Note: the PDK is modified. The flow below ran on IHP SG13G2 with a modified .lib file, in which the cells' delays, pin capacitances and power were randomly rescaled. The results are therefore not those of the original IHP SG13G2. The other PDK files (.lef, .gds, wire RC) are unchanged.

--- src/rtl/route_lookup_arb_pkg.sv ---
// route_lookup_arb_pkg: widths, direction codes and helpers shared by the router,
// the routing table and the lookup arbiter.
package route_lookup_arb_pkg;
    localparam int ADDR_BITS = 4;
    localparam int BITS_DIR  = 3;
    localparam int NUM_NODES = 16;

    typedef enum logic [BITS_DIR-1:0] {
        DIR_NORTH = 3'd0,
        DIR_EAST  = 3'd1,
        DIR_SOUTH = 3'd2,
        DIR_WEST  = 3'd3,
        DIR_LOCAL = 3'd4
    } dir_e;

    function automatic int next_port(input int w, input int n);
        return (w == n - 1) ? 0 : w + 1;
    endfunction
endpackage

--- src/rtl/route_lookup_arb_rr_arbiter.sv ---
// rr_arbiter: combinational round-robin pick of the first eligible port at or after ptr.
module rr_arbiter #(
    parameter int NUM_PORTS = 5,
    parameter int PW        = (NUM_PORTS > 1) ? $clog2(NUM_PORTS) : 1
) (
    input  logic [NUM_PORTS-1:0] elig,
    input  logic [PW-1:0]        ptr,
    output logic [NUM_PORTS-1:0] gnt,
    output logic [PW-1:0]        win
);
    logic [PW-1:0] k;

    // Scan furthest offset first so the closest eligible port to ptr wins.
    always_comb begin
        gnt = '0;
        win = '0;
        k   = '0;
        for (int i = NUM_PORTS - 1; i >= 0; i--) begin
            k = PW'((int'(ptr) + i) % NUM_PORTS);
            if (elig[k]) begin
                gnt    = '0;
                gnt[k] = 1'b1;
                win    = k;
            end
        end
    end
endmodule

--- src/rtl/route_lookup_arb.sv ---
// route_lookup_arb: shares the routing table read port among input ports; grant in
// stage A, capture of the table output and one-hot ack in stage B.
module route_lookup_arb #(
    parameter int NUM_PORTS = 5,
    parameter int ADDR_BITS = route_lookup_arb_pkg::ADDR_BITS,
    parameter int DIR_BITS  = route_lookup_arb_pkg::BITS_DIR
) (
    input  logic                           clk,
    input  logic                           reset,
    input  logic [NUM_PORTS-1:0]           req,
    input  logic [NUM_PORTS*ADDR_BITS-1:0] req_addr,
    output logic [NUM_PORTS-1:0]           ack,
    output logic [DIR_BITS-1:0]            rsp_dir,
    output logic [ADDR_BITS-1:0]           table_addr,
    input  logic [DIR_BITS-1:0]            table_data
);
    import route_lookup_arb_pkg::*;

    localparam int PW = (NUM_PORTS > 1) ? $clog2(NUM_PORTS) : 1;

    logic [NUM_PORTS-1:0] elig, gnt, gnt_q, ack_q, ack_d;
    logic [PW-1:0]        win, ptr_q, ptr_d;
    logic [ADDR_BITS-1:0] table_addr_q, table_addr_d;
    logic [DIR_BITS-1:0]  rsp_dir_q, rsp_dir_d;
    logic                 lkp_vld_q, lkp_vld_d;

    // A port with a lookup in flight or being acknowledged is not re-granted.
    assign elig = req & ~(gnt_q | ack_q);

    rr_arbiter #(.NUM_PORTS(NUM_PORTS), .PW(PW)) u_arb (
        .elig(elig),
        .ptr (ptr_q),
        .gnt (gnt),
        .win (win)
    );

    always_comb begin
        lkp_vld_d    = |elig;
        ptr_d        = lkp_vld_d ? PW'(next_port(int'(win), NUM_PORTS)) : ptr_q;
        table_addr_d = lkp_vld_d ? req_addr[int'(win)*ADDR_BITS +: ADDR_BITS] : table_addr_q;
        ack_d        = lkp_vld_q ? gnt_q : '0;
        rsp_dir_d    = lkp_vld_q ? table_data : rsp_dir_q;
    end

    always_ff @(posedge clk or posedge reset) begin
        if (reset) begin
            gnt_q        <= '0;
            lkp_vld_q    <= 1'b0;
            ptr_q        <= '0;
            table_addr_q <= '0;
            ack_q        <= '0;
            rsp_dir_q    <= '0;
        end else begin
            gnt_q        <= gnt;
            lkp_vld_q    <= lkp_vld_d;
            ptr_q        <= ptr_d;
            table_addr_q <= table_addr_d;
            ack_q        <= ack_d;
            rsp_dir_q    <= rsp_dir_d;
        end
    end

    assign ack        = ack_q;
    assign rsp_dir    = rsp_dir_q;
    assign table_addr = table_addr_q;
endmodule

--- config.mk ---
export PLATFORM = ihp-sg13g2
export DESIGN_NAME = route_lookup_arb
export DESIGN_NICKNAME = d
export VERILOG_FILES = /design/src/rtl/route_lookup_arb_pkg.sv /design/src/rtl/route_lookup_arb_rr_arbiter.sv /design/src/rtl/route_lookup_arb.sv
export SDC_FILE = /design/constraint.sdc
export NUM_CORES = 1
export LEC_CHECK = 0
export ABC_CLOCK_PERIOD_IN_PS = 1850
export BUFFER_PORTS_ARGS = -buffer_cell sg13g2_buf_4
export CELL_PAD_IN_SITES_DETAIL_PLACEMENT = 1
export CELL_PAD_IN_SITES_GLOBAL_PLACEMENT = 1
export CORE_MARGIN = 20
export CORE_UTILIZATION = 40
export DETAILED_ROUTE_END_ITERATION = 8
export LIB_FILES = /design/modified/sg13g2_stdcell_typ_1p20V_25C.lib
export PLACE_DENSITY = 0.85
export SYNTH_ARGS = -nofsm -noshare
export SYNTH_HDL_FRONTEND = slang
export SYNTH_SLANG_ARGS = --single-unit
--- constraint.sdc ---
create_clock -name clk -period 1.85 [get_ports clk]
set_input_delay 0.185 -clock clk [delete_from_list [all_inputs] [get_ports clk]]
set_output_delay 0.185 -clock clk [all_outputs]
set_load 0.1 [all_outputs]
--- ihp-sg13g2_excerpts/config.mk ---
# From ihp-sg13g2/config.mk (excerpt)
# The design's config.mk overrides what is set with ?=.
export DONT_USE_CELLS += \
sg13g2_lgcp_1 \
sg13g2_sighold \
sg13g2_slgcp_1 \
sg13g2_dfrbp_2
export IO_PLACER_V ?= Metal2
export IO_PLACER_H ?= Metal3
export MIN_ROUTING_LAYER    ?= Metal2
export MAX_ROUTING_LAYER    ?= Metal5
--- ihp-sg13g2_excerpts/tech.lef ---
# From ihp-sg13g2/lef/sg13g2_tech.lef (excerpt)
LAYER Metal1
  TYPE ROUTING ;
  DIRECTION HORIZONTAL ;
  PITCH 0.42 ;
  WIDTH 0.16 ;
END Metal1
LAYER Metal2
  TYPE ROUTING ;
  DIRECTION VERTICAL ;
  PITCH 0.48 ;
  WIDTH 0.20 ;
END Metal2
LAYER Metal3
  TYPE ROUTING ;
  DIRECTION HORIZONTAL ;
  PITCH 0.42 ;
  WIDTH 0.20 ;
END Metal3
LAYER Metal4
  TYPE ROUTING ;
  DIRECTION VERTICAL ;
  PITCH 0.48 ;
  WIDTH 0.20 ;
END Metal4
LAYER Metal5
  TYPE ROUTING ;
  DIRECTION HORIZONTAL ;
  PITCH 0.42 ;
  WIDTH 0.20 ;
END Metal5
# From ihp-sg13g2/lef/sg13g2_stdcell.lef (excerpt)
SITE CoreSite
  CLASS CORE ;
  SIZE 0.48 BY 3.78 ;
END CoreSite
--- ihp-sg13g2_excerpts/setRC.tcl ---
# From ihp-sg13g2/setRC.tcl (excerpt)
# Resistance in kohm and capacitance in pF, per um of wire. Final timing uses extracted values instead.
set_layer_rc -layer Metal2 -resistance 2.53519E-03 -capacitance 1.69121E-04
set_layer_rc -layer Metal3 -resistance 1.54329E-03 -capacitance 1.82832E-04
set_layer_rc -layer Metal4 -resistance 6.31424E-04 -capacitance 1.66454E-04
set_layer_rc -layer Metal5 -resistance 6.84051E-04 -capacitance 8.57431E-05
set_wire_rc -signal -resistance 2.07259E-03 -capacitance 1.73072E-04
set_wire_rc -clock -resistance 2.48603E-03 -capacitance 1.44812E-04
--- ihp-sg13g2_excerpts/modified/cells.lib ---
/* modified .lib (not the original values) */
/* Excerpt of the modified library that the flow read. It holds, for a selection of cell families,
   the type with the most total area after synthesis of the first run. Some cells of the worst setup
   path after layout of the first run are included. Some of that path's arcs have their delay table,
   with only the index points near the path's slews and loads. Where several tables fit an arc's
   edges, the slowest sets its delay; tables that set no delay on this path are left out. The other
   tables are samples, cut to their first index points. Other cells, attributes and tables are
   omitted. */
/* /design/modified/sg13g2_stdcell_typ_1p20V_25C.lib (modified) */
library (sg13g2_stdcell_typ_1p20V_25C) {
  delay_model : table_lookup;
  capacitive_load_unit (1,pf);
  leakage_power_unit : "1pW";
  time_unit : "1ns";
  voltage_unit : "1V";
  nom_voltage : 1.2;
  power_lut_template (POWER_7x7ds1) {
    variable_1 : input_transition_time;
    variable_2 : total_output_net_capacitance;
  }
  lu_table_template (TIMING_DELAY_7x7ds1) {
    variable_1 : input_net_transition;
    variable_2 : total_output_net_capacitance;
  }
  power_lut_template (passive_POWER_7x1ds1) {
    variable_1 : input_transition_time;
  }
  cell (sg13g2_a22oi_1) {
    area : 10.8486;
    cell_leakage_power : 126.367;
    pin (Y) {
      direction : "output";
      function : "!((A1*A2)+(B1*B2))";
      timing () {
        related_pin : "B1";
        timing_sense : negative_unate;
        timing_type : combinational;
        when : "(A1 * !A2)";
        cell_fall (TIMING_DELAY_7x7ds1) {
          index_1 ("0.0186, 0.0966");
          index_2 ("0.001, 0.0234");
          values ( \
            "0.0247524, 0.0834895", \
            "0.0409966, 0.106958" \
          );
        }
      }
    }
    pin (A1) {
      direction : "input";
      capacitance : 0.00279325;
    }
    pin (A2) {
      direction : "input";
      capacitance : 0.00278612;
    }
    pin (B1) {
      direction : "input";
      capacitance : 0.00273408;
    }
    pin (B2) {
      direction : "input";
      capacitance : 0.00271385;
    }
  }
  cell (sg13g2_and2_1) {
    area : 9.072;
    cell_leakage_power : 93.5748;
    pin (X) {
      direction : "output";
      function : "(A*B)";
      timing () {
        related_pin : "A";
        timing_sense : positive_unate;
        timing_type : combinational;
        cell_rise (TIMING_DELAY_7x7ds1) {
          index_1 ("0.0186, 0.0966");
          index_2 ("0.001, 0.0234, 0.039");
          values ( \
            "0.0404415, 0.0824, 0.109059", \
            "0.0600772, 0.102629, 0.129242" \
          );
        }
      }
    }
    pin (A) {
      direction : "input";
      capacitance : 0.00272054;
    }
    pin (B) {
      direction : "input";
      capacitance : 0.00271365;
    }
  }
  cell (sg13g2_buf_1) {
    area : 7.2576;
    cell_leakage_power : 122.452;
    pin (X) {
      direction : "output";
      function : "A";
    }
    pin (A) {
      direction : "input";
      capacitance : 0.00205968;
    }
  }
  cell (sg13g2_buf_2) {
    area : 9.072;
    pin (X) {
      direction : "output";
      function : "A";
      timing () {
        related_pin : "A";
        timing_sense : positive_unate;
        timing_type : combinational;
        cell_rise (TIMING_DELAY_7x7ds1) {
          index_1 ("0.0186, 0.0966, 0.174, 0.3294");
          index_2 ("0.0468, 0.078");
          values ( \
            "0.0921275, 0.124076", \
            "0.120248, 0.152161", \
            "0.139013, 0.170975", \
            "0.167693, 0.199135" \
          );
        }
      }
    }
    pin (A) {
      direction : "input";
      capacitance : 0.00238353;
    }
  }
  cell (sg13g2_dfrbpq_1) {
    area : 48.9888;
    cell_leakage_power : 469.675;
    pin (Q) {
      direction : "output";
      function : "IQ";
      timing () {
        related_pin : "CLK";
        timing_sense : non_unate;
        timing_type : rising_edge;
        cell_rise (TIMING_DELAY_7x7ds1) {
          index_1 ("0.0186, 0.0966, 0.174");
          index_2 ("0.0234, 0.039");
          values ( \
            "0.15952, 0.190708", \
            "0.186985, 0.218256", \
            "0.20538, 0.236643" \
          );
        }
      }
    }
    pin (CLK) {
      direction : "input";
      capacitance : 0.00221574;
      internal_power () {
        rise_power (passive_POWER_7x1ds1) {
          index_1 ("0.0186, 0.0966");
          values ( \
            "0.0110468, 0.0106605" \
          );
        }
      }
    }
    pin (D) {
      direction : "input";
      capacitance : 0.0011357;
    }
    pin (RESET_B) {
      direction : "input";
      capacitance : 0.00406933;
    }
    ff (IQ,IQN) {
      clear : "RESET_B'";
      clocked_on : "CLK";
      next_state : "D";
    }
  }
  cell (sg13g2_inv_1) {
    area : 5.4432;
    cell_leakage_power : 46.6224;
    pin (Y) {
      direction : "output";
      function : "!(A)";
      timing () {
        related_pin : "A";
        timing_sense : negative_unate;
        timing_type : combinational;
        cell_rise (TIMING_DELAY_7x7ds1) {
          index_1 ("0.0186, 0.0966, 0.174");
          index_2 ("0.001, 0.0234");
          values ( \
            "0.0131614, 0.054334", \
            "0.0254934, 0.0815226", \
            "0.031654, 0.103059" \
          );
        }
      }
    }
    pin (A) {
      direction : "input";
      capacitance : 0.00289612;
    }
  }
  cell (sg13g2_mux2_1) {
    area : 18.144;
    cell_leakage_power : 238.949;
    pin (X) {
      direction : "output";
      function : "(!S*A0)+(S*A1)";
      timing () {
        related_pin : "S";
        timing_sense : positive_unate;
        timing_type : combinational;
        when : "(!A0 * A1)";
        cell_fall (TIMING_DELAY_7x7ds1) {
          index_1 ("0.0186, 0.0966, 0.174, 0.3294");
          index_2 ("0.001, 0.0234");
          values ( \
            "0.110396, 0.177585", \
            "0.141494, 0.208916", \
            "0.163902, 0.232696", \
            "0.198309, 0.270552" \
          );
        }
      }
      timing () {
        related_pin : "S";
        timing_sense : negative_unate;
        timing_type : combinational;
        when : "(A0 * !A1)";
        cell_fall (TIMING_DELAY_7x7ds1) {
          index_1 ("0.0186, 0.0966, 0.174");
          index_2 ("0.001, 0.0234");
          values ( \
            "0.141379, 0.208778", \
            "0.175432, 0.242757", \
            "0.197131, 0.264336" \
          );
        }
      }
      internal_power () {
        related_pin : "S";
        rise_power (POWER_7x7ds1) {
          index_1 ("0.0186, 0.0966, 0.174");
          index_2 ("0.001, 0.0234, 0.039");
          values ( \
            "0.00816909, 0.00851163, 0.00853638", \
            "0.00808689, 0.00841206, 0.00846462", \
            "0.00805881, 0.00832026, 0.0083757" \
          );
        }
      }
    }
    pin (A0) {
      direction : "input";
      capacitance : 0.0030308;
    }
    pin (A1) {
      direction : "input";
      capacitance : 0.00314422;
    }
    pin (S) {
      direction : "input";
      capacitance : 0.00550484;
    }
  }
  cell (sg13g2_nand2_1) {
    area : 7.2576;
    cell_leakage_power : 57.6844;
    pin (Y) {
      direction : "output";
      function : "!(A*B)";
    }
    pin (A) {
      direction : "input";
      capacitance : 0.00317452;
    }
    pin (B) {
      direction : "input";
      capacitance : 0.00327593;
    }
  }
  cell (sg13g2_nand2b_1) {
    area : 9.072;
    pin (Y) {
      direction : "output";
      function : "!(!A_N*B)";
      timing () {
        related_pin : "A_N";
        timing_sense : positive_unate;
        timing_type : combinational;
        cell_rise (TIMING_DELAY_7x7ds1) {
          index_1 ("0.174, 0.3294, 0.6408");
          index_2 ("0.001, 0.0234");
          values ( \
            "0.0905037, 0.147155", \
            "0.115696, 0.174251", \
            "0.149735, 0.213559" \
          );
        }
      }
    }
    pin (A_N) {
      direction : "input";
      capacitance : 0.0024664;
    }
    pin (B) {
      direction : "input";
      capacitance : 0.00332791;
    }
  }
  cell (sg13g2_nor2_1) {
    area : 7.2576;
    cell_leakage_power : 88.7281;
    pin (Y) {
      direction : "output";
      function : "!(A+B)";
    }
    pin (A) {
      direction : "input";
      capacitance : 0.00310149;
    }
    pin (B) {
      direction : "input";
      capacitance : 0.00297744;
    }
  }
  cell (sg13g2_nor3_1) {
    area : 9.072;
    pin (Y) {
      direction : "output";
      function : "!(A+B+C)";
      timing () {
        related_pin : "A";
        timing_sense : negative_unate;
        timing_type : combinational;
        cell_fall (TIMING_DELAY_7x7ds1) {
          index_1 ("0.0186, 0.0966");
          index_2 ("0.001, 0.0234, 0.039");
          values ( \
            "0.018906, 0.0535158, 0.0763422", \
            "0.0401239, 0.0854576, 0.109807" \
          );
        }
      }
    }
    pin (A) {
      direction : "input";
      capacitance : 0.0030712;
    }
    pin (B) {
      direction : "input";
      capacitance : 0.00308271;
    }
    pin (C) {
      direction : "input";
      capacitance : 0.00295674;
    }
  }
  cell (sg13g2_o21ai_1) {
    area : 9.072;
    cell_leakage_power : 159.566;
    pin (Y) {
      direction : "output";
      function : "!((A1+A2)*B1)";
      timing () {
        related_pin : "A2";
        timing_sense : negative_unate;
        timing_type : combinational;
        cell_rise (TIMING_DELAY_7x7ds1) {
          index_1 ("0.0186, 0.0966");
          index_2 ("0.001, 0.0234, 0.039");
          values ( \
            "0.0584838, 0.216364, 0.323736", \
            "0.0878974, 0.251992, 0.359716" \
          );
        }
      }
      internal_power () {
        related_pin : "B1";
        rise_power (POWER_7x7ds1) {
          index_1 ("0.0186, 0.0966");
          index_2 ("0.001, 0.0234");
          values ( \
            "0.0024166, 0.00314943", \
            "0.00219775, 0.00281263" \
          );
        }
      }
    }
    pin (A1) {
      direction : "input";
      capacitance : 0.00296696;
    }
    pin (A2) {
      direction : "input";
      capacitance : 0.00293973;
    }
    pin (B1) {
      direction : "input";
      capacitance : 0.00282447;
    }
  }
  cell (sg13g2_or2_1) {
    area : 9.072;
    cell_leakage_power : 96.5118;
    pin (X) {
      direction : "output";
      function : "(A+B)";
      timing () {
        related_pin : "A";
        timing_sense : positive_unate;
        timing_type : combinational;
        cell_rise (TIMING_DELAY_7x7ds1) {
          index_1 ("0.0186, 0.0966");
          index_2 ("0.001, 0.0234");
          values ( \
            "0.0434024, 0.0942026", \
            "0.0720184, 0.123222" \
          );
        }
      }
    }
    pin (A) {
      direction : "input";
      capacitance : 0.00246875;
    }
    pin (B) {
      direction : "input";
      capacitance : 0.00229712;
    }
  }
}
(results with the modified .lib)
Yosys cells after proc, flatten, opt, wreduce, memory -nomap -nowiden
Cells that the tools add are included.
Widths: inputs -> output; s select.
Operators by class
  muxes and demuxes: 32
  $add $sub $neg: 5
  shift operators: 1
  eq/ne operators: 1
  reductions and logical operators: 6
  $lt $le $gt $ge: 10
  divide/modulo/power cells: 5
  multiply operators: 0
  bitwise logic cells: 3
Operators with widths (number)
  $mod 32x4->32 const B: 4
  $mod 4x4->32 const B: 1
  $mux 5: 6
  $lt 3x4->1 const B: 5
  $shiftx 20x6->4: 1
  $mux 3: 6
  $bmux 1 s3: 5
  $demux 1 s3: 5
  $ge 3x1->1 const B: 5
  $mux 1: 10
  $add 3x2->4 const B: 2
  $and 5x5->5: 1
  $logic_and 1x1->1: 5
  $not 5->5: 1
  $or 5x5->5: 1
  $reduce_or 5->1: 1
  $add 3x1->4 const B: 1
  $add 3x3->4 const B: 1
  $add 3x1->3 const B: 1
  $eq 3x3->1 const B: 1
Storage, ports and cells
  ROM bits: 0
  RAM bits: 0
  input port bits: 30
  memories: 0
  word-level logic and storage cells: 69
  output and inout port bits: 12
  flip-flop bits (word level): 21
  latch bits: 0

Longest topological paths before layout
Gate-level depths: netlist of the first run.
  word-level depth: 12
  gate-level depth with buffers: 14
  gate-level depth less buffers: 10

Hierarchy
Synthesis of the first run repeated with hierarchy kept, for this count alone.
Unflattened totals
  cells, all modules: 241
  area, all modules: 3390.3 um2
Modules (own cells, without submodules)
  route_lookup_arb: seq. area each 1028.8 um2, area each 1803.2 um2, instances 1, cells an instance 85
  rr_arbiter: seq. area each 0.0 um2, area each 1587.1 um2, instances 1, cells an instance 156

Worst setup path before layout of the first run
No wires, ideal clock.
  kind: register to register
  start point: reg ack_q[1] (netlist: ack[1])
  end point: reg table_addr_q[0] (netlist: table_addr[0])
  required time: 1764 ps
  slack: 359 ps
  buffers on the path: 1
  data arrival time: 1405 ps
  stages on the path, launching flop included: 12
  period minus slack after synthesis: 1491 ps
  library setup time: 86 ps
  path through: dfrbpq_1 -> nand2b_1 -> nor4_1 -> or2_1 -> o21ai_1 -> nand2_2 -> mux2_1 -> a221oi_1 -> buf_8 -> mux2_1 -> a22oi_1 -> a22oi_1
On the way
  longest elaborated chain between the ends: 11
  elaborated cells on any way between the ends: 20
  those cells by class: shift: 1; mux: 15; bitwise: 3; reduce/logical: 1
RTL lines
  start, declared: RTL line route_lookup_arb.sv:21  | logic [NUM_PORTS-1:0] elig, gnt, gnt_q, ack_q, ack_d;
  start signal, assigned: RTL line route_lookup_arb.sv:58  | ack_q <= ack_d;
  $or 5x5->5 *: RTL line route_lookup_arb.sv:28  | assign elig = req & ~(gnt_q | ack_q);
  $not 5->5 *: RTL line route_lookup_arb.sv:28
  $and 5x5->5 *: RTL line route_lookup_arb.sv:28
  $bmux 1 s3: RTL line route_lookup_arb_rr_arbiter.sv:20  | if (elig[k]) begin
  $mux 1 (not written as such): RTL line route_lookup_arb_rr_arbiter.sv:20
  $mux 3 (5 in series): RTL line route_lookup_arb_rr_arbiter.sv:20
  $shiftx 20x6->4: RTL line route_lookup_arb.sv:40  | table_addr_d = lkp_vld_d ? req_addr[int'(win)*ADDR_BITS +: ADDR_BITS] : table_addr_q;
  end signal, assigned: RTL line route_lookup_arb.sv:57  | table_addr_q <= table_addr_d;
  end, declared: RTL line route_lookup_arb.sv:23  | logic [ADDR_BITS-1:0] table_addr_q, table_addr_d;
Every way passes the cells marked *; elsewhere a longest branch is shown, timed or not. The select of a mux whose other input is x is not followed.
A chain may end at the register's enable or synchronous reset.

Final worst setup path of the first run
  start point: reg ptr_q[0]
  end point: reg table_addr_q[2] (netlist: table_addr[2])
On the way
  longest elaborated chain between the ends: 10
  elaborated cells on any way between the ends: 25
  those cells by class: add/sub: 4; div: 5; shift: 1; mux: 15
RTL lines
  start, declared: RTL line route_lookup_arb.sv:22  | logic [PW-1:0] win, ptr_q, ptr_d;
  start signal, assigned: RTL line route_lookup_arb.sv:56  | ptr_q <= ptr_d;
  $add 3x3->4: RTL line route_lookup_arb_rr_arbiter.sv:19  | k = PW'((int'(ptr) + i) % NUM_PORTS);
  $mod 32x4->32: RTL line route_lookup_arb_rr_arbiter.sv:19
  $bmux 1 s3: RTL line route_lookup_arb_rr_arbiter.sv:20
  $mux 1 (not written as such): RTL line route_lookup_arb_rr_arbiter.sv:20
  $mux 3 (4 in series): RTL line route_lookup_arb_rr_arbiter.sv:20
  $mux 3 *: RTL line route_lookup_arb_rr_arbiter.sv:20
  $shiftx 20x6->4 *: RTL line route_lookup_arb.sv:40
Marks and branches as above.

The excerpt's cells in the synthesized netlist of the first run
Instances and area
  dfrbpq_1: number 21, area of all instances 1028.8 um2
  mux2_1: number 15, area of all instances 272.2 um2
  o21ai_1: number 29, area of all instances 263.1 um2
  a22oi_1: number 21, area of all instances 227.8 um2
  nand2_1: number 26, area of all instances 188.7 um2
  nor2_1: number 24, area of all instances 174.2 um2
  and2_1: number 14, area of all instances 127.0 um2
  nand2b_1: number 9, area of all instances 81.6 um2
  nor3_1: number 8, area of all instances 72.6 um2
  buf_1: number 9, area of all instances 65.3 um2
  inv_1: number 12, area of all instances 65.3 um2
  or2_1: number 5, area of all instances 45.4 um2
  buf_2: number 4, area of all instances 36.3 um2
  other types (16): number 66, area of all instances 722.1 um2
  all cells: number 263, area of all instances 3370.4 um2

Worst setup path after layout of the first run, arc by arc
Loads are pin plus wire capacitance. Wire resistance can move a delay away from a plain table lookup.
Launch
  kind: register to register
  launch clock arrival: 0.1272 ns
Arcs
  dfrbpq_1: arc CLK -> Q, edge in and out rise -> rise, input wire delay 0.0000 ns, input slew 0.0296 ns, fanout 8, load capacitance 0.0296 pF, cell delay 0.1756 ns
  buf_1: arc A -> X, edge in and out rise -> rise, input wire delay 0.0002 ns, input slew 0.0903 ns, fanout 8, load capacitance 0.0325 pF, cell delay 0.1253 ns
  buf_1: arc A -> X, edge in and out rise -> rise, input wire delay 0.0005 ns, input slew 0.1010 ns, fanout 6, load capacitance 0.0236 pF, cell delay 0.1102 ns
  nor3_1: arc A -> Y, edge in and out rise -> fall, input wire delay 0.0002 ns, input slew 0.0751 ns, fanout 1, load capacitance 0.0050 pF, cell delay 0.0419 ns
  o21ai_1: arc A2 -> Y, edge in and out fall -> rise, input wire delay 0.0000 ns, input slew 0.0299 ns, fanout 2, load capacitance 0.0157 pF, cell delay 0.1670 ns
  nand2b_1: arc A_N -> Y, edge in and out rise -> rise, input wire delay 0.0003 ns, input slew 0.1837 ns, fanout 3, load capacitance 0.0202 pF, cell delay 0.1405 ns
  nand2_2: arc B -> Y, edge in and out rise -> fall, input wire delay 0.0003 ns, input slew 0.0816 ns, fanout 8, load capacitance 0.0368 pF, cell delay 0.1178 ns
  mux2_1: arc S -> X, edge in and out fall -> fall, input wire delay 0.0004 ns, input slew 0.1338 ns, fanout 2, load capacitance 0.0070 pF, cell delay 0.1706 ns
  a221oi_1: arc A2 -> Y, edge in and out fall -> rise, input wire delay 0.0000 ns, input slew 0.0470 ns, fanout 2, load capacitance 0.0102 pF, cell delay 0.1333 ns
  buf_2: arc A -> X, edge in and out rise -> rise, input wire delay 0.0001 ns, input slew 0.1198 ns, fanout 8, load capacitance 0.0554 pF, cell delay 0.1339 ns
  mux2_1: arc S -> X, edge in and out rise -> fall, input wire delay 0.0015 ns, input slew 0.0872 ns, fanout 1, load capacitance 0.0045 pF, cell delay 0.1818 ns
  a22oi_1: arc B2 -> Y, edge in and out fall -> rise, input wire delay 0.0000 ns, input slew 0.0390 ns, fanout 1, load capacitance 0.0048 pF, cell delay 0.0497 ns
  a22oi_1: arc B1 -> Y, edge in and out rise -> fall, input wire delay 0.0000 ns, input slew 0.0542 ns, fanout 1, load capacitance 0.0034 pF, cell delay 0.0389 ns
End of the path
  data arrival time: 1.7174 ns
  required time: 1.8939 ns
  slack: 0.1765 ns

(results with the modified .lib)
==> impl_metrics.env, run 1 <==
export IMPL_rsz0062_at_grt="false"
export IMPL_core_footprint_um2=7930
export IMPL_max_freq_mhz=598
export IMPL_worstHoldPathType="reg2reg"
export IMPL_tap_cells=0
export IMPL_initial_util_pct=42.5
export IMPL_final_period_utilization_pct=90.5
export IMPL_fanout_violations=0
export IMPL_num_nets_final=349
export IMPL_syn2layout_area_growth_pct=21.3
export IMPL_worstPathRequired_ps=1890
export IMPL_proportion_of_layout_cells_with_a_drive_suffix_above_1_pct=17.5
export IMPL_power_density_nw_per_um2=980
export IMPL_row_count=23
export IMPL_tritoncts="built"
export IMPL_critical_path_reg2reg_endpoint="table_addr[2]"
export IMPL_cp_max_fo=8
export IMPL_gp_congestion=0.540
export IMPL_reg2reg_start="ptr_q[0]"
export IMPL_status="finished, final reports clean"
export IMPL_setup_slack_on_the_worst_flop_to_flop_path_ps=180
export IMPL_hold_path_end="ack[4]"
export IMPL_period_needed_ps=1670
export IMPL_synth_cell_types=29
export IMPL_max_slew_margin_pct=87.2
export IMPL_routed_via_density=6.59
export IMPL_antenna_found_initial=0
export IMPL_vertical_extent_of_the_die_um=132
export IMPL_grt_max_degree=9
export IMPL_synth_compound_gate_area_share_pct=24.8
export IMPL_hold_ws_ps=186
export IMPL_clk_latency_ps=130
export IMPL_synth_flop_cell="dfrbpq_1"
export IMPL_startpoint_type="flop"
export IMPL_vdd_ir_drop_max_mv=20.3
export IMPL_cts_htree_levels=2
export IMPL_synth_yosys_seq_area_share_pct=30.5
export IMPL_grt_pass1_vias=2201
export IMPL_synth_simple_gate_area_share_pct=30.0
export IMPL_globalRouteOverflowTotal=0
export IMPL_report_final_hold_viol_count=0
export IMPL_io_buffer_count=41
export IMPL_ant_nets=0
export IMPL_synthXorXnorAreaFrac_pct=0
export IMPL_synthesis_area_um2=3370
export IMPL_synthCells=263
export IMPL_worst_setup_path_end_kind="flop"
export IMPL_ctsRootBufferMaster="buf_4"
export IMPL_floorplan_io_pins=42
export IMPL_critical_path_arrival_ps=1720
export IMPL_wire_length_per_cell_after_detailed_routing_um=28.6
export IMPL_dr_pass1_iters=4
export IMPL_transition_time_of_the_tightest_slew_check_pin_ps=320
export IMPL_grt_total_usage_pct=7.34
export IMPL_fin_skew_ps=3.78
export IMPL_clk_pin_slew_ps=30
export IMPL_mappedNetlistNets=293
export IMPL_setup_tns_ps=0
export IMPL_ff2ff_path_depth=12
export IMPL_setup_worst_path_class="reg2reg"
export IMPL_max_clock_path_buffers=2
export IMPL_hold_depth=1
export IMPL_number_of_buffers_created_by_cts=5
export IMPL_place_hpwl_mm=7.53
export IMPL_diodes=0
export IMPL_drcViolationCount=0
export IMPL_syn_area_per_cell_um2=12.8
export IMPL_synth_comb_area_leader="simple AND/OR/NAND/NOR gates"
export IMPL_hold_path_startpoint="gnt_q[4]"
export IMPL_timing_final_setup_violations=0
export IMPL_detail_route_iter0_violations=95
export IMPL_total_leakage_power_nw=262
export IMPL_max_cap_viol_count=0
export IMPL_drv_slew=0
export IMPL_synth_warnings=1
export IMPL_synth_area_mux_share_pct=8.08
export IMPL_total_number_of_vias=2109
export IMPL_clock_sinks=21
export IMPL_grt_pass1_wl_mm=14.5
export IMPL_power_after_layout_mw=4.01
export IMPL_design_die_area_um2=17400
export IMPL_chipWidth_um=132
export IMPL_ys_seq_elements=21
export IMPL_wl_mm=9.14
-- Yosys cell counts (2+ instances only) --
cell type   n  area share (%)
buf_1       9             1.9
nand2_1    26             5.6
and2_1     14             3.8
nand2b_1    9             2.4
nor2_1     24             5.2
a21o_1      5             1.9
dfrbpq_1   21              31
or2_1       5             1.3
nor4_1      3            0.97
nand3_1     5             1.3
a22oi_1    21             6.8
o21ai_1    29             7.8
nor2b_1     8             2.2
nor3_1      8             2.2
a221oi_1    5             2.2
nand4_1     7             2.3
buf_8       2             1.4
buf_2       4             1.1
inv_1      12             1.9
mux2_1     15             8.1
a21oi_1    23             6.2
-- sequential cells by signal, summed over array words and instances, names as in the netlist --
| signal | count |
|---|---|
| ack | 5 |
| gnt_q | 5 |
| table_addr | 4 |
| ptr_q | 3 |
| rsp_dir | 3 |
| lkp_vld_q | 1 |
-- stage by stage --
step	cell area, µm²	utilization (%)	instances	worst slack [ps]
finish	4090	51.6	320	176
floorplan	3370	-	263	359
global placement	3990	50.3	312	164
detailed placement	3990	50.3	312	111
global route	4090	51.6	320	56.8
CTS	4090	51.5	320	105
-- per-layer routing --
metal / GRT usage (%) / part of all wire (%) / wire, µm / up-vias
Metal1: - / - / - / 1069
Metal2: 19.1 / 53 / 4890 / 1002
Metal3: 11.2 / 44 / 4020 / 38
Metal4: 0 / 2.5 / 231 / 0
Metal5: 0 / 0 / 0 / -
-- critical path, cell delays in order (launching register included) --
cell,delay [ps]
dfrbpq_1,180
buf_1,130
buf_1,110
nor3_1,40
o21ai_1,170
nand2b_1,140
nand2_2,120
mux2_1,170
a221oi_1,130
buf_2,130
mux2_1,180
a22oi_1,50
a22oi_1,40
-- placed cells by master, fill, tap and decap left out --
cell,instances
nand2b_2,1
nand2_1,26
nor4_2,1
nor2b_1,8
nand4_1,7
nand2b_1,9
o21ai_1,29
mux2_1,15
and3_1,1
and2_1,14
nand3_1,5
a221oi_1,5
nand3b_1,1
a21o_1,5
or3_1,1
buf_2,5
inv_1,12
nor4_1,3
nor3_1,8
buf_4,46
buf_1,21
nand2_2,1
a21oi_1,23
inv_2,1
nor2_2,1
a22oi_1,21
nor2_1,24
dfrbpq_1,21
or2_1,5
-- report_power, final --
part | internal, mW | switching, mW
Clock | 0.129 | 0.0909
Sequential | 0.904 | 0.101
Combinational | 1.16 | 1.62
Total | 2.19 | 1.81
-- kinds of logic after synthesis --
kind of cell	count (synthesis)
mux	15
flops	21
buf+inv	28
compound gates	83
simple gates	116
-- final cells by class --
class	instances	area (µm²)
Inverter	13	72.6
Timing Repair Buffer	64	766
Fill cell	591	3840
Multi-Input combinational cell	214	2120
Clock buffer	8	99.8
Sequential cell	21	1030
-- what timing repair did --
action	4_1_cts	5_1_grt
endpoints found under the setup margin	0	3
setup buffers	0	0
gates resized for setup	0	1
hold buffers	0	0
-- how the worst max path moves through the flow --
stage,from,endpoint,slack [ps],cells after the start
floorplan,ack[1],table_addr[0],360,11
global placement,req[0],table_addr[1],160,12
detailed placement,req[0],table_addr[2],110,12
CTS,ptr_q[0],table_addr[2],110,12
global route,ptr_q[0],table_addr[0],60,12
finish,ptr_q[0],table_addr[2],180,12
Note: power is estimated with default switching activity, not from simulation.
==> inputs of run 2 (changes only) <==
--- a/config.mk
+++ b/config.mk
@@ -5,7 +5,7 @@
 export SDC_FILE = /design/constraint.sdc
 export NUM_CORES = 1
 export LEC_CHECK = 0
-export ABC_CLOCK_PERIOD_IN_PS = 1850
+export ABC_CLOCK_PERIOD_IN_PS = 1650
 export BUFFER_PORTS_ARGS = -buffer_cell sg13g2_buf_4
 export CELL_PAD_IN_SITES_DETAIL_PLACEMENT = 1
 export CELL_PAD_IN_SITES_GLOBAL_PLACEMENT = 1
@@ -14,6 +14,7 @@
 export DETAILED_ROUTE_END_ITERATION = 8
 export LIB_FILES = /design/modified/sg13g2_stdcell_typ_1p20V_25C.lib
 export PLACE_DENSITY = 0.85
+export RECOVER_POWER = 25
 export SYNTH_ARGS = -nofsm -noshare
 export SYNTH_HDL_FRONTEND = slang
 export SYNTH_SLANG_ARGS = --single-unit
==> constraint.sdc (replaced) <==
create_clock -name clk -period 1.65 [get_ports clk]
set_input_delay 0.165 -clock clk [delete_from_list [all_inputs] [get_ports clk]]
set_output_delay 0.165 -clock clk [all_outputs]
set_load 0.1 [all_outputs]
(results with the modified .lib)
==> impl_metrics.env, run 2 (same netlist as run 1, synthesis figures left out) <==
export IMPL_seq_power_share_pct=24.2
export IMPL_ctsHoldBuffers=0
export IMPL_setup_slack_on_the_worst_flop_to_flop_path_ps=110
export IMPL_clk_pin_slew_ps=30
export IMPL_reg2reg_start="ptr_q[0]"
export IMPL_row_count=23
export IMPL_crit_start="ptr_q[0]"
export IMPL_tap_cells=0
export IMPL_clock_sinks=21
export IMPL_transition_time_of_the_tightest_slew_check_pin_ps=335
export IMPL_ff2ff_path_depth=12
export IMPL_rsz0062_at_grt="false"
export IMPL_detail_route_iter0_violations=122
export IMPL_critical_path_reg2reg_endpoint="table_addr[1]"
export IMPL_globalRouteOverflowTotal=0
export IMPL_timing_critical_path_slowest_stage_cell="nor4_1"
export IMPL_cts_htree_levels=2
export IMPL_core_footprint_um2=7930
export IMPL_number_of_buffers_created_by_cts=5
export IMPL_grt_pass1_vias=2259
export IMPL_worstSetupEndpoint="table_addr[1]"
export IMPL_period_needed_ps=1540
export IMPL_path_cells="buf_2 > inv_2 > nor4_1 > or2_1 > o21ai_1 > nand2_2 > mux2_1 > a221oi_1 > buf_2 > mux2_1 > a22oi_1 > a22oi_1"
export IMPL_wl_mm=9.77
export IMPL_max_cap_viol_count=0
export IMPL_diodes=0
export IMPL_max_stage_delay_ps=200
export IMPL_floorplan_io_pins=42
export IMPL_num_fill_cells=607
export IMPL_io_buffer_count=41
export IMPL_finalInstanceArea_um2=4170
export IMPL_grt_total_usage_pct=7.79
export IMPL_drv_slew=0
export IMPL_timing_final_ws_setup_ps=110
export IMPL_clk_latency_ps=130
export IMPL_chipWidth_um=132
export IMPL_cp_max_fo=8
export IMPL_crit_cells=12
export IMPL_grt_max_degree=9
export IMPL_power_after_layout_mw=4.64
export IMPL_syn2layout_area_growth_pct=23.7
export IMPL_switchingPower_mw=2.12
export IMPL_final_period_utilization_pct=93.3
export IMPL_setup_tns_ps=0
export IMPL_design_die_area_um2=17400
export IMPL_swShare_pct=45.6
export IMPL_internal_power_mw=2.52
export IMPL_wire_length_per_cell_after_detailed_routing_um=29.7
export IMPL_layout_common_cells="buf_4, o21ai_1, buf_1"
export IMPL_total_number_of_vias=2189
export IMPL_antenna_found_initial=0
export IMPL_ctsRootBufferMaster="buf_4"
export IMPL_place_hpwl_mm=8.08
export IMPL_initial_util_pct=42.5
export IMPL_proportion_of_layout_cells_with_a_drive_suffix_above_1_pct=18.5
export IMPL_place_ws_ps=57.7
export IMPL_report_final_hold_viol_count=0
export IMPL_critical_path_buf_inv_count=3
export IMPL_worst_setup_path_end_kind="flop"
export IMPL_num_nets_final=358
export IMPL_ant_nets=0
export IMPL_startpoint_type="flop"
export IMPL_grt_pass1_wl_mm=15.2
export IMPL_worstPathRequired_ps=1690
export IMPL_drcViolationCount=0
export IMPL_power_density_nw_per_um2=1110
export IMPL_hold_ws_ps=179
export IMPL_comb_power_share_pct=70.5
export IMPL_dr_pass1_iters=4
export IMPL_max_slew_margin_pct=86.6
export IMPL_fanout_violations=0
export IMPL_max_clock_path_buffers=2
export IMPL_timing_final_setup_violations=0
export IMPL_total_leakage_power_nw=251
export IMPL_gp_congestion=0.548
export IMPL_critical_path_arrival_ps=1580
export IMPL_status="finished, final reports clean"
export IMPL_setup_worst_path_class="reg2reg"
export IMPL_routed_via_density=6.65
export IMPL_vertical_extent_of_the_die_um=132
export IMPL_tritoncts="built"
export IMPL_clock_power_share_pct=5.3
export IMPL_fin_skew_ps=4.73
export IMPL_placed_area_um2=4050
export IMPL_worstHoldPathType="in2reg"
export IMPL_path_delay_family="simple AND/OR/NAND/NOR gates"
export IMPL_mostFrequentLayoutCell="buf_4"
export IMPL_vdd_ir_drop_max_mv=11.1
export IMPL_max_freq_mhz=649
-- run 2: worst reg2reg max path, stage by stage (launching register included) --
cell	delay [ps]
dfrbpq_1	130
buf_2	100
inv_2	60
nor4_1	200
or2_1	100
o21ai_1	120
nand2_2	50
mux2_1	170
a221oi_1	120
buf_2	110
mux2_1	180
a22oi_1	70
a22oi_1	40
-- run 2: power groups by stage --
stage / Clock [mW] / Combinational, mW / Sequential [mW]
after floorplan: 0 / 2.08 / 1.48
after global placement: 0 / 3.10 / 1.12
after detailed placement: 0 / 3.20 / 1.13
after CTS: 0.250 / 3.22 / 1.12
after global routing: 0.265 / 3.50 / 1.15
final: 0.247 / 3.27 / 1.12
-- run 2: stage by stage --
stage | utilization, % | instances
finish | 52.6 | 329
global route | 52.6 | 329
CTS | 52.3 | 328
detailed placement | 51.1 | 320
global placement | 51.1 | 320
floorplan | - | 263
-- run 2: final cells by class --
cell class	instances	area (µm²)	area share, %
clock buffer	8	99.8	2.39
inverter	13	72.6	1.74
sequential	21	1030	24.7
timing repair buffer	73	836	20.1
multi-input combinational	214	2130	51.2
-- run 2: metal layers --
metal,up-vias,global-route usage (%),wire [µm]
Metal2,1021,20.8,5160
Metal1,1085,-,-
Metal4,3,0.0810,475
Metal5,-,0,22
Metal3,80,11.4,4110
-- run 2: repair_timing --
action                     4_1_cts  5_1_grt
setup buffers                    0        1
setup endpoints to repair        0        2
resized for setup                0        4
-- run 2: how the worst min path moves through the flow --
stage	cells after the start	end	from
2_1_floorplan	1	ack[2]	gnt_q[2]
3_3_place_gp	1	ack[4]	gnt_q[4]
3_5_place_dp	1	ack[2]	gnt_q[2]
4_1_cts	3	table_addr[3]	req_addr[19]
5_1_grt	3	table_addr[3]	req_addr[19]
6_report	3	table_addr[2]	req_addr[18]
==> inputs of run 3 (changes only) <==
--- a/config.mk
+++ b/config.mk
@@ -9,7 +9,6 @@
 export BUFFER_PORTS_ARGS = -buffer_cell sg13g2_buf_4
 export CELL_PAD_IN_SITES_DETAIL_PLACEMENT = 1
 export CELL_PAD_IN_SITES_GLOBAL_PLACEMENT = 1
-export CORE_MARGIN = 20
 export CORE_UTILIZATION = 40
 export DETAILED_ROUTE_END_ITERATION = 8
 export LIB_FILES = /design/modified/sg13g2_stdcell_typ_1p20V_25C.lib
(results with the modified .lib)
==> impl_metrics.env, run 3 (same netlist as run 1, synthesis figures left out) <==
export IMPL_drv_slew=0
export IMPL_total_leakage_power_nw=250
export IMPL_ctsRootBufferMaster="buf_4"
export IMPL_clk_pin_slew_ps=30
export IMPL_ant_nets=0
export IMPL_globalRouteOverflowTotal=0
export IMPL_num_nets_final=356
export IMPL_gp_congestion=0.566
export IMPL_row_count=23
export IMPL_critical_path_buf_inv_count=3
export IMPL_timing_critical_path_slowest_stage_cell="mux2_1"
export IMPL_max_cap_viol_count=0
export IMPL_syn2layout_area_growth_pct=23.4
export IMPL_worst_setup_path_end_kind="flop"
export IMPL_grt_util_metal2_pct=22.7
export IMPL_proportion_of_layout_cells_with_a_drive_suffix_above_1_pct=17.7
export IMPL_setup_tns_ps=0
export IMPL_place_ws_ps=40.0
export IMPL_place_hpwl_mm=7.76
export IMPL_drcViolationCount=0
export IMPL_critical_path_arrival_ps=1640
export IMPL_grt_pass1_vias=2216
export IMPL_tap_cells=0
export IMPL_total_number_of_vias=2251
export IMPL_io_buffer_count=41
export IMPL_wire_length_per_cell_after_detailed_routing_um=29.7
export IMPL_path_delay_family="compound AO/OA/AOI/OAI gates"
export IMPL_fin_skew_ps=1.48
export IMPL_setup_worst_path_class="reg2reg"
export IMPL_vdd_ir_drop_max_mv=8.35
export IMPL_ctsHoldBuffers=0
export IMPL_grt_pass1_wl_mm=15.2
export IMPL_num_fill_cells=607
export IMPL_clock_sinks=21
export IMPL_transition_time_of_the_tightest_slew_check_pin_ps=330
export IMPL_core_footprint_um2=7930
export IMPL_placed_area_um2=4020
export IMPL_power_density_nw_per_um2=1120
export IMPL_initial_util_pct=42.5
export IMPL_number_of_buffers_created_by_cts=5
export IMPL_mostFrequentLayoutCell="buf_4"
export IMPL_timing_final_ws_setup_ps=61.6
export IMPL_design_die_area_um2=16100
export IMPL_hold_ws_ps=171
export IMPL_startpoint_type="flop"
export IMPL_routed_via_density=6.88
export IMPL_fanout_violations=0
export IMPL_worstPathRequired_ps=1700
export IMPL_timing_final_setup_violations=0
export IMPL_clk_latency_ps=130
export IMPL_globalRoutemetal4Util_pct=0.0890
export IMPL_post_place_cells=316
export IMPL_power_after_layout_mw=4.65
export IMPL_detail_route_iter0_violations=149
export IMPL_grt_max_degree=9
export IMPL_rsz0062_at_grt="false"
export IMPL_grt_total_usage_pct=8.48
export IMPL_floorplan_io_pins=42
export IMPL_critical_path_most_common_cell="a22oi_1"
export IMPL_final_util_pct=52.4
export IMPL_layout_cells_non_filler=327
export IMPL_max_stage_delay_ps=170
export IMPL_gr_busiest_metal="Metal2"
export IMPL_cts_htree_levels=2
export IMPL_finalInstanceArea_um2=4160
export IMPL_status="finished, final reports clean"
export IMPL_chipWidth_um=127
export IMPL_cp_max_fo=8
export IMPL_antenna_found_initial=0
export IMPL_period_needed_ps=1590
export IMPL_vertical_extent_of_the_die_um=127
export IMPL_tritoncts="built"
export IMPL_layout_common_cells="buf_4, o21ai_1, nand2_1, buf_1, nor2_1"
export IMPL_wl_mm=9.72
export IMPL_max_freq_mhz=630
export IMPL_report_final_hold_viol_count=0
export IMPL_final_period_utilization_pct=96.3
export IMPL_path_cells="buf_1 > buf_2 > nand2b_2 > nor2_2 > a22oi_1 > o21ai_1 > nand2_2 > mux2_1 > a221oi_1 > buf_4 > mux2_1 > a22oi_1 > a22oi_1"
export IMPL_max_slew_margin_pct=86.8
export IMPL_worstHoldPathType="in2reg"
export IMPL_gr_util_metal3_pct=12.4
export IMPL_diodes=0
export IMPL_dr_pass1_iters=4
export IMPL_max_clock_path_buffers=2
-- run 3: cell count changes in the layout (fill, tap and decap cells not counted), sizes merged --
cell / previous run / this run
buf: 80 / 78
-- run 3: area by class of cell --
type                       count  area, µm²  area share, %
timing repair buffer          71        826           19.9
clock buffer                   8       99.8           2.40
sequential                    21       1030           24.7
multi-input combinational    214       2130           51.3
inverter                      13       72.6           1.75
-- run 3: routing by layer --
metal	share of wire [%]	wire length (µm)
Metal5	0	0
Metal4	3.9	382
Metal3	43	4170
Metal2	53	5160
-- run 3: report_power, final --
group	switching (mW)	internal [mW]	total [mW]
Sequential	0.127	1.01	1.14
Combinational	1.89	1.37	3.26
Clock	0.108	0.145	0.253
-- run 3: worst reg2reg max path, stage by stage, from the launching register on --
cell and delay, ps:
dfrbpq_1 160, buf_1 90, buf_2 90, nand2b_2 120, nor2_2 90, a22oi_1 70
o21ai_1 110, nand2_2 90, mux2_1 150, a221oi_1 140, buf_4 130, mux2_1 170
a22oi_1 70, a22oi_1 40
-- run 3: path summary, 6_finish.rpt --
path	start	endpoint	slack (ps)	cells after the start
setup / recovery	ptr_q[0]	table_addr[2]	60	13
hold / removal	req_addr[17]	table_addr[1]	170	3
setup reg to reg	ptr_q[0]	table_addr[2]	60	13
hold reg to reg	gnt_q[4]	ack[4]	190	1
max in group asynchronous	reset	ack[1]	960	4
min in group asynchronous	reset	gnt_q[4]	340	2
-- run 3: repair_timing --
action,in CTS,in global routing
gates resized for setup,0,4
endpoints found under the setup margin,0,5
setup buffers,0,3
